### src/rtl/gan_mac_arbiter.sv
// gan_mac_arbiter: round-robin arbiter for a shared MAC engine, with a hold-time watchdog.
//
// Grant sequence: IDLE picks a requester, GRANTED holds the grant, and COOLDOWN
// keeps the engine idle for one cycle. Because the IDLE decision is registered,
// two grants are always separated by at least two cycles with no grant.
//
// Ports
//   clk_i          clock (all logic on the rising edge)
//   rst_i          synchronous active-high reset
//   req_i          level request per requester
//   release_i      one-cycle pulse from the holder to end its use
//   err_clr_i      clears timeout_err_o
//   grant_o        one-hot ownership of the engine (registered)
//   grant_id_o     index of the current holder (valid while busy_o)
//   busy_o         OR of grant_o (registered)
//   timeout_err_o  sticky flag, set when the watchdog revokes a grant
//   err_id_o       index of the requester that was revoked last
//
// state     | meaning
// S_IDLE    | no holder; grant the first pending request at or after rr_ptr
// S_GRANTED | one requester owns the engine; the hold counter runs
// S_COOLDOWN| one forced idle cycle after a release or a revoke
module gan_mac_arbiter #(
   parameter int NUM_REQ  = 4,
   parameter int ID_WIDTH = 2,
   parameter int TIMEOUT  = 4096
) (
   input  logic                clk_i,
   input  logic                rst_i,
   input  logic [NUM_REQ-1:0]  req_i,
   input  logic [NUM_REQ-1:0]  release_i,
   input  logic                err_clr_i,
   output logic [NUM_REQ-1:0]  grant_o,
   output logic [ID_WIDTH-1:0] grant_id_o,
   output logic                busy_o,
   output logic                timeout_err_o,
   output logic [ID_WIDTH-1:0] err_id_o
);

   localparam int CNT_W = (TIMEOUT > 2) ? $clog2(TIMEOUT) : 1;
   localparam logic [CNT_W-1:0] HOLD_LAST = CNT_W'(TIMEOUT - 1);

   typedef enum logic [1:0] {
      S_IDLE     = 2'd0,
      S_GRANTED  = 2'd1,
      S_COOLDOWN = 2'd2
   } state_t;

   state_t              state_q, state_d;
   logic [NUM_REQ-1:0]  grant_q, grant_d;
   logic                busy_q, busy_d;
   logic [ID_WIDTH-1:0] grant_id_q, grant_id_d;
   logic [ID_WIDTH-1:0] rr_ptr_q, rr_ptr_d;
   logic [CNT_W-1:0]    hold_q, hold_d;
   logic                err_q, err_d;
   logic [ID_WIDTH-1:0] err_id_q, err_id_d;

   // Round-robin pick: rotate the request vector so rr_ptr lands on bit 0,
   // then take the lowest set bit of the rotated vector.
   logic [2*NUM_REQ-1:0] req_dbl;
   logic [2*NUM_REQ-1:0] req_rot;
   logic                 pick_vld;
   logic [ID_WIDTH-1:0]  pick_id;

   assign req_dbl = {req_i, req_i};
   assign req_rot = req_dbl >> rr_ptr_q;

   always_comb begin
      pick_vld = 1'b0;
      pick_id  = '0;
      for (int k = 0; k < NUM_REQ; k++) begin
         if (!pick_vld && req_rot[k]) begin
            pick_vld = 1'b1;
            pick_id  = ID_WIDTH'((int'(rr_ptr_q) + k) % NUM_REQ);
         end
      end
   end

   // grant_q is one-hot, so masking with it isolates the holder's bits and
   // makes non-holder release pulses irrelevant.
   logic hold_rel;
   logic hold_req;

   assign hold_rel = |(release_i & grant_q);
   assign hold_req = |(req_i & grant_q);

   always_comb begin
      state_d    = state_q;
      grant_d    = grant_q;
      grant_id_d = grant_id_q;
      rr_ptr_d   = rr_ptr_q;
      hold_d     = hold_q;
      err_d      = err_q & ~err_clr_i;
      err_id_d   = err_id_q;

      case (state_q)
         S_IDLE: begin
            grant_d = '0;
            if (pick_vld) begin
               state_d    = S_GRANTED;
               grant_d    = NUM_REQ'(1) << pick_id;
               grant_id_d = pick_id;
               rr_ptr_d   = ID_WIDTH'((int'(pick_id) + 1) % NUM_REQ);
               hold_d     = '0;
            end
         end
         S_GRANTED: begin
            if (hold_rel || !hold_req) begin
               state_d = S_COOLDOWN;
               grant_d = '0;
            end else if (hold_q == HOLD_LAST) begin
               // Watchdog revoke; its set overrides a simultaneous err_clr.
               state_d  = S_COOLDOWN;
               grant_d  = '0;
               err_d    = 1'b1;
               err_id_d = grant_id_q;
            end else begin
               hold_d = hold_q + 1'b1;
            end
         end
         S_COOLDOWN: begin
            state_d = S_IDLE;
            grant_d = '0;
         end
         default: begin
            state_d = S_IDLE;
            grant_d = '0;
         end
      endcase

      busy_d = |grant_d;
   end

   always_ff @(posedge clk_i) begin
      if (rst_i) begin
         state_q    <= S_IDLE;
         grant_q    <= '0;
         busy_q     <= 1'b0;
         grant_id_q <= '0;
         rr_ptr_q   <= '0;
         hold_q     <= '0;
         err_q      <= 1'b0;
         err_id_q   <= '0;
      end else begin
         state_q    <= state_d;
         grant_q    <= grant_d;
         busy_q     <= busy_d;
         grant_id_q <= grant_id_d;
         rr_ptr_q   <= rr_ptr_d;
         hold_q     <= hold_d;
         err_q      <= err_d;
         err_id_q   <= err_id_d;
      end
   end

   assign grant_o       = grant_q;
   assign busy_o        = busy_q;
   assign grant_id_o    = grant_id_q;
   assign timeout_err_o = err_q;
   assign err_id_o      = err_id_q;

endmodule

### config.mk
export PLATFORM = asap7
export DESIGN_NAME = gan_mac_arbiter
export DESIGN_NICKNAME = d
export VERILOG_FILES = /design/src/rtl/gan_mac_arbiter.sv
export SDC_FILE = /design/constraint.sdc
export NUM_CORES = 1
export LEC_CHECK = 0
export BUFFER_PORTS_ARGS = -buffer_cell BUFx4_ASAP7_75t_R
export CORE_UTILIZATION = 54
export CORNER = BC
export DETAILED_ROUTE_END_ITERATION = 6
export HOLD_SLACK_MARGIN = 2.0
export PLACE_DENSITY = 0.75
export SKIP_CTS_REPAIR_TIMING = 1
export SLEW_MARGIN = 10
export SYNTH_ARGS = -nofsm -noshare
export SYNTH_HDL_FRONTEND = slang
export SYNTH_SLANG_ARGS = --single-unit
### constraint.sdc
# times in ps, capacitances in fF
create_clock -name clk_i -period 480 [get_ports clk_i]
set_input_delay 48 -clock clk_i [delete_from_list [all_inputs] [get_ports clk_i]]
set_output_delay 48 -clock clk_i [all_outputs]
set_load 10 [all_outputs]
==> results of run 1 <==
==> final cells by class <==
| cell class | instances | area [um^2] |
|---|---|---|
| clock buffers | 4 | 0.3353 |
| fillers | 209 | 12.76 |
| inverters | 36 | 1.575 |
| multi-input cells | 104 | 10.99 |
| flip-flops and latches | 26 | 7.582 |
| well taps | 44 | 1.283 |
| repair buffers | 20 | 2.041 |
==> how the worst min path moves through the flow <==
stage / slack (ps) / endpoint / start / cells past startpoint
after floorplan: 47 / hold_q[11] / hold_q[11] / 1
after global placement: 49 / hold_q[11] / hold_q[11] / 1
after detailed placement: 49 / grant_o[1] / grant_o[1] / 2
after CTS: 29 / grant_o[0] / rst_i / 2
after global routing: 30 / grant_o[0] / rst_i / 2
final: 31 / grant_o[0] / rst_i / 2
==> cells in the final DEF (no fill, tap or decap), types with 2 or more instances in the layout <==
cell,instances
BUFx4,20
BUFx2,3
AO21x1,14
AO32x1,8
AO22x1,2
OR2x2,3
OR3x1,10
DFFHQNx1,26
OR3x4,3
INVx1,36
OA211x2,6
OAI21x1,2
OA21x2,8
OR4x2,2
NOR2x1,8
AND2x2,3
AND3x1,11
NAND2x1,8
AOI21x1,2
==> through the flow <==
step | utilization, % | cell area [um^2]
6_report | 65.11 | 23.81
5_1_grt | 65.11 | 23.81
4_1_cts | 65.11 | 23.81
3_5_place_dp | 64.19 | 23.47
3_3_place_gp | 64.19 | 23.47
2_1_floorplan | - | 20.81
==> registers in the layout, indices dropped and copies added, names as in the netlist <==
| register | cells |
|---|---|
| busy_o | 1 |
| err_id_o | 2 |
| grant_id_o | 2 |
| grant_o | 4 |
| hold_q | 12 |
| rr_ptr_q | 2 |
| state_q | 2 |
| timeout_err_o | 1 |
==> worst reg2reg max path, stage delays in order, from the launching register on <==
cell and delay (ps):
DFFHQNx1 53, OR5x1 42, OR4x2 42, NOR3x2 16
NOR3x1 36, AND5x1 34, AO21x1 16
==> layer usage <==
layer / vias to the layer above / part of all wire [%] / track usage (%)
M7: - / 0 / 0
M6: 0 / 0 / 0
M5: 0 / 4.6 / 3.286
M4: 20 / 6.5 / 1.474
M3: 83 / 47 / 14.06
M2: 844 / 41 / 15.44
M1: 627 / - / -
==> cell families (layout without fill, tap and decap cells) <==
logic type                after synthesis  count (layout)
xor gates and xnor gates                1               1
DFF                                    26              26
and+or+nand+nor                        56              56
AOI/OAI and AO/OA                      47              47
buffers and inverters                  44              60
==> power groups by stage <==
stage / combinational, uW / sequential [uW] / clock (uW)
2_1_floorplan: 57.5 / 95.5 / 0
3_3_place_gp: 63.8 / 97.3 / 0
3_5_place_dp: 64.4 / 97.5 / 0
4_1_cts: 64.5 / 94.3 / 39.7
5_1_grt: 66.8 / 94.7 / 41.9
6_report: 64.4 / 94.3 / 39.2
==> results.sh, run 1 <==
export IMPL_status="completed"
export IMPL_io_pins=21
export IMPL_timing_critical_path_arrival_ps=275
export IMPL_m4_length_um=24
export IMPL_synthAdderAreaFrac_pct=0
export IMPL_ys_flop_type="DFFHQNx1"
export IMPL_p_int_uw=131.0
export IMPL_die_y_um=8.207
export IMPL_crit_type="reg -> reg"
export IMPL_hpwl_um=277
export IMPL_setup_viol=0
export IMPL_ys_top_cells_by_count="INVx1, DFFHQNx1, AO21x1"
export IMPL_critical_path_max_stage_delay_ps=53
export IMPL_p_clk_share_pct=19.8
export IMPL_die_area_um2=67.35
export IMPL_cp_end_kind="flip-flop"
export IMPL_cts_root_buf="BUFx2"
export IMPL_instances_no_fill=234
export IMPL_endpoint="hold_q[5]"
export IMPL_slowest_stage="DFFHQNx1"
export IMPL_ys_ff_latch=26
export IMPL_synth_async_reset_ratio_pct=0
export IMPL_critPathRequiredTime_ps=521
export IMPL_clk_pin_slew_ps=33
export IMPL_maxCapViolCount=0
export IMPL_initial_core_util_pct=56.90
export IMPL_wl_m2_um=150
export IMPL_synth_xor_area_share_pct=0.7708
export IMPL_wl_per_cell_um=1.568
export IMPL_cts_sinks=26
export IMPL_tritoncts="done"
export IMPL_overflow=0
export IMPL_track_usage_pct=7.008
export IMPL_gp_congestion=0.4984
export IMPL_p_seq_share_pct=47.6
export IMPL_cp_top_family="simple AND/OR/NAND/NOR gates"
export IMPL_yosysTopAreaCell="DFFHQNx1"
export IMPL_ir_worst_vdd_v=0.001979
export IMPL_synthCells=174
export IMPL_syn_to_final_growth_pct=14.43
export IMPL_drive_gt1_share_pct=29.47
export IMPL_fmax_mhz=4272
export IMPL_antenna_cells=0
export IMPL_avgSynthCellArea_um2=0.1196
export IMPL_synth_area_top_cells="DFFHQNx1, INVx1, AO21x1, AND3x1, AO32x1"
export IMPL_ff2ff_setup_slack_ps=246
export IMPL_worst_path_buf_inv=0
export IMPL_vias=1574
export IMPL_grt_pass1_vias=1515
export IMPL_synth_comb_area_leader="simple AND/OR/NAND/NOR gates"
export IMPL_crit_path_max_fanout=13
export IMPL_die_width_um=8.207
export IMPL_drc_errors=0
export IMPL_fin_tns_setup_ps=0
export IMPL_path_cells="OR5x1 -> OR4x2 -> NOR3x2 -> NOR3x1 -> AND5x1 -> AO21x1"
export IMPL_p_comb_share_pct=32.6
export IMPL_syn_cell_area_um2=20.81
export IMPL_synth_most_common_cell="INVx1"
export IMPL_fin_crit_ps=234.1
export IMPL_final_antenna_net_count=0
export IMPL_critPathLaunchType="flip-flop"
export IMPL_worst_clock_skew_ps=2.995
export IMPL_numCtsBuffers=3
export IMPL_dp_slack_ps=245.6
export IMPL_cp_depth=6
export IMPL_sw_frac_of_total_pct=33.79
export IMPL_timing_final_crit_share_pct=48.77
export IMPL_fin_hold_ws_ps=31.11
export IMPL_grt_max_degree=23
export IMPL_portBuffers=20
export IMPL_synthSimpleGateAreaFrac_pct=26.77
export IMPL_power_leakage_uw=0.01438
export IMPL_synth_top_area_share_pct=36.44
export IMPL_yosysUniqueCellTypes=33
export IMPL_row_count=22
export IMPL_grt_pass1_wl_um=626
export IMPL_routed_wl_um=367
export IMPL_power_density_nw_per_um2=8312
export IMPL_viasPerCell=6.726
export IMPL_ys_seq_area_share_pct=36.44
export IMPL_final_hold_violation_count=0
export IMPL_r2r_start="hold_q[0]"
export IMPL_place_inst=230
export IMPL_insertion_delay_ps=38
export IMPL_nNetsFinal=202
export IMPL_drv_slew=0
export IMPL_p_switching_uw=66.87
export IMPL_reg2regPathDepth=6
export IMPL_hp_class="in -> reg"
export IMPL_rr_endpoint="hold_q[5]"
export IMPL_worstMarginPinSlew_ps=100.8
export IMPL_crit_start="hold_q[0]"
export IMPL_synth_warnings=1
export IMPL_total_power_uw=197.9
export IMPL_synth_compound_area_share_pct=25.30
export IMPL_synth_fp_nets=185
export IMPL_worst_slack_ps=245.9
export IMPL_max_slew_margin_pct=68.49
export IMPL_rsz0062_at_grt="false"
export IMPL_drtIter0Drc=35
export IMPL_cts_max_level=1
export IMPL_drt_first_pass_iters=2
export IMPL_core_um2=36.57
export IMPL_dr_wl_m3_um=174
export IMPL_clockBufferDepth=2
Power figures use the tool's default switching activity.
==> inputs of run 2 (changes only) <==
- clock period: 480 -> 240 ps (I/O delays scaled with it)
==> results.sh, run 2 (synthesis results as in run 1) <==
export IMPL_nNetsFinal=204
export IMPL_reg2regPathDepth=6
export IMPL_critPathRequiredTime_ps=281
export IMPL_layout_common_cells="INVx1, DFFHQNx1, BUFx4"
export IMPL_drtIter0Drc=14
export IMPL_drt_first_pass_iters=3
export IMPL_vias=1523
export IMPL_fin_tns_setup_ps=0
export IMPL_viasPerCell=6.453
export IMPL_registers_top_by_ff_count="hold_q"
export IMPL_cts_max_level=1
export IMPL_final_cell_area_um2=23.98
export IMPL_die_area_um2=67.35
export IMPL_row_count=22
export IMPL_hp_class="in -> reg"
export IMPL_track_usage_pct=6.713
export IMPL_drv_slew=0
export IMPL_status="completed"
export IMPL_grt_pass1_vias=1516
export IMPL_final_antenna_net_count=0
export IMPL_maxCapViolCount=0
export IMPL_largest_reg_flops=12
export IMPL_cts_sinks=26
export IMPL_fin_crit_ps=221.7
export IMPL_power_leakage_uw=0.01468
export IMPL_portBuffers=20
export IMPL_io_pins=21
export IMPL_cts_root_buf="BUFx2"
export IMPL_overflow=0
export IMPL_post_route_util_pct=65.59
export IMPL_ff2ff_setup_slack_ps=18
export IMPL_hold_end="grant_o[0]"
export IMPL_hold_start="rst_i"
export IMPL_clockBufferDepth=2
export IMPL_timing_critical_path_arrival_ps=262
export IMPL_path_cells="OR5x1 -> OR4x2 -> NOR3x2 -> NOR3x1 -> AND5x1 -> AO21x1"
export IMPL_worstMarginPinSlew_ps=97.94
export IMPL_cp_top_family="simple AND/OR/NAND/NOR gates"
export IMPL_crit_path_max_fanout=13
export IMPL_syn_to_final_growth_pct=15.27
export IMPL_critPathLaunchType="flip-flop"
export IMPL_antenna_cells=0
export IMPL_m4_length_um=24
export IMPL_ir_worst_vdd_v=0.004760
export IMPL_cp_end_kind="flip-flop"
export IMPL_initial_core_util_pct=56.90
export IMPL_routed_wl_um=350
export IMPL_drc_errors=0
export IMPL_clk_pin_slew_ps=32
export IMPL_die_width_um=8.207
export IMPL_setup_viol=0
export IMPL_max_slew_margin_pct=69.40
export IMPL_numCtsBuffers=3
export IMPL_rr_endpoint="hold_q[5]"
export IMPL_grt_max_degree=23
export IMPL_wl_m2_um=138
export IMPL_insertion_delay_ps=37
export IMPL_critical_path_max_stage_delay_ps=49
export IMPL_power_density_nw_per_um2=16430
export IMPL_gp_congestion=0.4754
export IMPL_fmax_mhz=4511
export IMPL_grt_pass1_wl_um=604
export IMPL_crit_type="reg -> reg"
export IMPL_worst_clock_skew_ps=3.411
export IMPL_drive_gt1_share_pct=30.21
export IMPL_slowest_stage="DFFHQNx1"
export IMPL_timing_final_crit_share_pct=92.36
export IMPL_hpwl_um=266.5
export IMPL_hold_path_cell_count=2
export IMPL_dr_wl_m3_um=173
export IMPL_die_y_um=8.207
export IMPL_layout_commonest_cell="INVx1"
export IMPL_rsz0062_at_grt="false"
export IMPL_tritoncts="done"
export IMPL_final_hold_violation_count=0
export IMPL_place_inst=232
export IMPL_worst_path_buf_inv=0
export IMPL_core_um2=36.57
export IMPL_instances_no_fill=236
export IMPL_r2r_start="hold_q[2]"
export IMPL_dpl_cell_area_um2=23.65
export IMPL_wl_per_cell_um=1.483
run 2: changes by cell type in the layout (fill, tap and decap cells not counted), sizes merged:
cell / before / now
BUF: 24 / 26
run 2: routing by layer:
metal	share of wire, %	vias to the layer above	track usage (%)
M2	39	792	14.79
M6	0	0	0
M4	6.9	18	1.597
M7	0	-	0
M5	4.3	0	2.706
M3	49	82	13.63
M1	-	631	-
run 2: cell type report:
| type | count | area [um^2] |
|---|---|---|
| Clock buffer | 4 | 0.3353 |
| Fill cell | 202 | 12.58 |
| Inverter | 36 | 1.575 |
| Multi-Input combinational cell | 104 | 10.99 |
| Sequential cell | 26 | 7.582 |
| Tap cell | 44 | 1.283 |
| Timing Repair Buffer | 22 | 2.216 |
run 2: power breakdown:
part / switching, uW / internal [uW] / leakage (uW)
Combinational: 71.9 / 57.2 / 0.0102
Sequential: 10.1 / 178 / 0.00425
Clock: 49.8 / 27.2 / 0.000217
run 2: per-stage QoR:
stage	total power, uW	worst slack (ps)	hold slack (ps)
2_1_floorplan	305.9	15.10	34.32
3_3_place_gp	322.8	17.71	48.42
3_5_place_dp	323.9	14.20	48.58
4_1_cts	396.4	18.26	6.256
5_1_grt	405.3	12.04	6.523
6_report	394.1	18.33	7.940
run 2: worst reg2reg max path: cells and delay by family, from the launching register on:
| family | cells | stage delay (ps) |
|---|---|---|
| AO/OA/AOI/OAI | 1 | 16 |
| flip-flops | 1 | 49 |
| AND/OR/NAND/NOR | 5 | 161 |
run 2: worst max path at each step:
| stage | start | endpoint | slack, ps | cells after the start |
|---|---|---|---|---|
| finish | hold_q[2] | hold_q[5] | 18 | 6 |
| global route | hold_q[2] | hold_q[5] | 12 | 6 |
| CTS | hold_q[2] | hold_q[5] | 18 | 6 |
| detailed placement | hold_q[2] | hold_q[5] | 14 | 6 |
| global placement | hold_q[2] | hold_q[5] | 18 | 6 |
| floorplan | hold_q[2] | hold_q[0] | 15 | 7 |
==> inputs of run 3 (changes only) <==
- ABC_AREA: not set -> 1
- PLACE_DENSITY: 0.75 -> 0.73
==> results.sh, run 3 <==
export IMPL_status="completed"
export IMPL_initial_core_util_pct=55.17
export IMPL_hold_path_cell_count=2
export IMPL_synth_most_common_cell="NAND2x1"
export IMPL_hold_start="rst_i"
export IMPL_rr_endpoint="hold_q[6]"
export IMPL_final_antenna_net_count=0
export IMPL_worstMarginPinSlew_ps=62.52
export IMPL_layout_commonest_cell="NAND2x1"
export IMPL_post_route_util_pct=62.99
export IMPL_wl_m2_um=212
export IMPL_drc_errors=0
export IMPL_drv_slew=0
export IMPL_die_area_um2=88.28
export IMPL_cp_end_kind="flip-flop"
export IMPL_dr_wl_m3_um=198
export IMPL_hpwl_um=366.4
export IMPL_slowest_stage="DFFHQNx1"
export IMPL_vias=1938
export IMPL_hp_class="in -> reg"
export IMPL_drive_gt1_share_pct=21.79
export IMPL_ys_seq_area_share_pct=25.67
export IMPL_clk_pin_slew_ps=35
export IMPL_syn_to_final_growth_pct=14.17
export IMPL_synth_warnings=1
export IMPL_multi_input_area_um2=19.26
export IMPL_power_density_nw_per_um2=28390
export IMPL_track_usage_pct=6.609
export IMPL_worst_slack_ps=7.427
export IMPL_crit_type="reg -> reg"
export IMPL_synthCells=254
export IMPL_layout_common_cells="NAND2x1, INVx1, NOR2x1"
export IMPL_clockBufferDepth=2
export IMPL_fin_tns_setup_ps=0
export IMPL_rsz0062_at_grt="false"
export IMPL_worst_clock_skew_ps=4.426
export IMPL_yosysTopAreaCell="DFFHQNx1"
export IMPL_synth_async_reset_ratio_pct=0
export IMPL_gp_congestion=0.5019
export IMPL_seqCellArea_um2=7.596
export IMPL_hold_end="err_id_o[0]"
export IMPL_fin_crit_ps=232.6
export IMPL_place_inst=327
export IMPL_syn_cell_area_um2=29.54
export IMPL_cts_root_buf="BUFx2"
export IMPL_synth_top_area_share_pct=25.67
export IMPL_wl_per_cell_um=1.344
export IMPL_die_y_um=9.396
export IMPL_cts_sinks=26
export IMPL_yosysUniqueCellTypes=25
export IMPL_portBuffers=20
export IMPL_synth_fp_nets=265
export IMPL_tritoncts="done"
export IMPL_antenna_cells=0
export IMPL_routed_wl_um=449
export IMPL_final_hold_violation_count=0
export IMPL_registers_top_by_ff_count="hold_q"
export IMPL_drtIter0Drc=20
export IMPL_viasPerCell=5.802
export IMPL_reg2regPathDepth=12
export IMPL_r2r_start="rr_ptr_q[0]"
export IMPL_cts_max_level=1
export IMPL_maxCapViolCount=0
export IMPL_drt_first_pass_iters=3
export IMPL_insertion_delay_ps=39
export IMPL_dp_slack_ps=4.300
export IMPL_max_slew_margin_pct=80.46
export IMPL_ys_top_cells_by_count="NAND2x1, INVx1, NOR2x1"
export IMPL_timing_critical_path_arrival_ps=259
export IMPL_power_leakage_uw=0.02074
export IMPL_grt_pass1_vias=1740
export IMPL_avgSynthCellArea_um2=0.1163
export IMPL_die_width_um=9.396
export IMPL_synth_area_top_cells="DFFHQNx1, NAND2x1, AOI21x1, NAND3x1, NOR2x1"
export IMPL_m4_length_um=33
export IMPL_grt_max_degree=20
export IMPL_setup_viol=0
export IMPL_num_fill_cells=293
export IMPL_core_um2=53.54
export IMPL_critical_path_max_stage_delay_ps=42
export IMPL_grt_pass1_wl_um=758
export IMPL_row_count=27
export IMPL_critPathLaunchType="flip-flop"
export IMPL_ys_flop_type="DFFHQNx1"
export IMPL_instances_no_fill=334
export IMPL_crit_path_max_fanout=15
export IMPL_fin_hold_ws_ps=5.663
export IMPL_overflow=0
export IMPL_ys_ff_latch=26
export IMPL_io_pins=21
export IMPL_nNetsFinal=292
export IMPL_critPathRequiredTime_ps=267
export IMPL_fmax_mhz=4300
export IMPL_ir_worst_vdd_v=0.006122
export IMPL_numCtsBuffers=3
export IMPL_timing_final_crit_share_pct=96.91
export IMPL_largest_reg_flops=12
export IMPL_path_cells="BUFx6f -> INVx4 -> NAND2x1 -> NAND2x1 -> NOR2x1 -> NAND2x1 -> AND2x2 -> INVx3 -> NAND2x2 -> BUFx6f -> NAND2x1 -> AOI21x1"
export IMPL_crit_top_cell="NAND2x1"
export IMPL_ff2ff_setup_slack_ps=7
[run 3: cell count changes after synthesis, sizes merged, moves of 8 or more]
cell   before  now
AO32        8    0
AOI21       2   29
NAND2       8   52
NAND3       1   18
NOR2        8   33
OAI21       2   10
OR3        13    1
[run 3: power breakdown]
group          switching [uW]  leakage (uW)  internal [uW]  total, uW
Clock                    52.8      0.000179           19.8       72.6
Combinational             421        0.0163            215        636
Sequential               20.2       0.00428            229        249
Total                     494        0.0207            463        957
[run 3: worst max path at each step]
stage / start / endpoint
after CTS: rr_ptr_q[0] / hold_q[6]
final: rr_ptr_q[0] / hold_q[6]
after detailed placement: rr_ptr_q[0] / hold_q[4]
after floorplan: hold_q[0] / hold_q[11]
after global routing: rr_ptr_q[0] / hold_q[8]
after global placement: rr_ptr_q[0] / hold_q[5]
[run 3: logic make-up after synthesis]
logic type      synth area share, %
simple gates                  41.36
xor+xnor                      2.715
compound gates                21.13
flops                         25.67
buf+inv                       9.131
[run 3: layout make-up]
type                       instances  area share [%]
clock buffer                       3          0.6485
clock inverter                     1          0.2162
inverter                          41           5.577
multi-input combinational        179           57.11
sequential                        26           22.52
tap                               54           4.669
timing repair buffer              30           9.252
[run 3: critical path, delay by kind of cell, from the launching register on]
family / cells / cell delay [ps]
AND/OR/NAND/NOR: 7 / 99
buffers and inverters: 4 / 66
flip-flops: 1 / 42
AO/OA/AOI/OAI: 1 / 9
[run 3: per-stage QoR]
step	cell area (um^2)	total power, uW
floorplan	29.54	796.6
global placement	32.99	865.8
detailed placement	32.99	865.5
CTS	33.29	934.6
global route	33.72	989.7
finish	33.72	957.3
[run 3: layer usage]
layer,track usage (%),vias to the layer above,part of all wire (%)
M1,-,849,-
M2,16.41,1026,47
M3,12.12,59,44
M4,2.469,4,7.3
M5,1.168,0,0.89
M6,0,0,0
M7,0,-,0
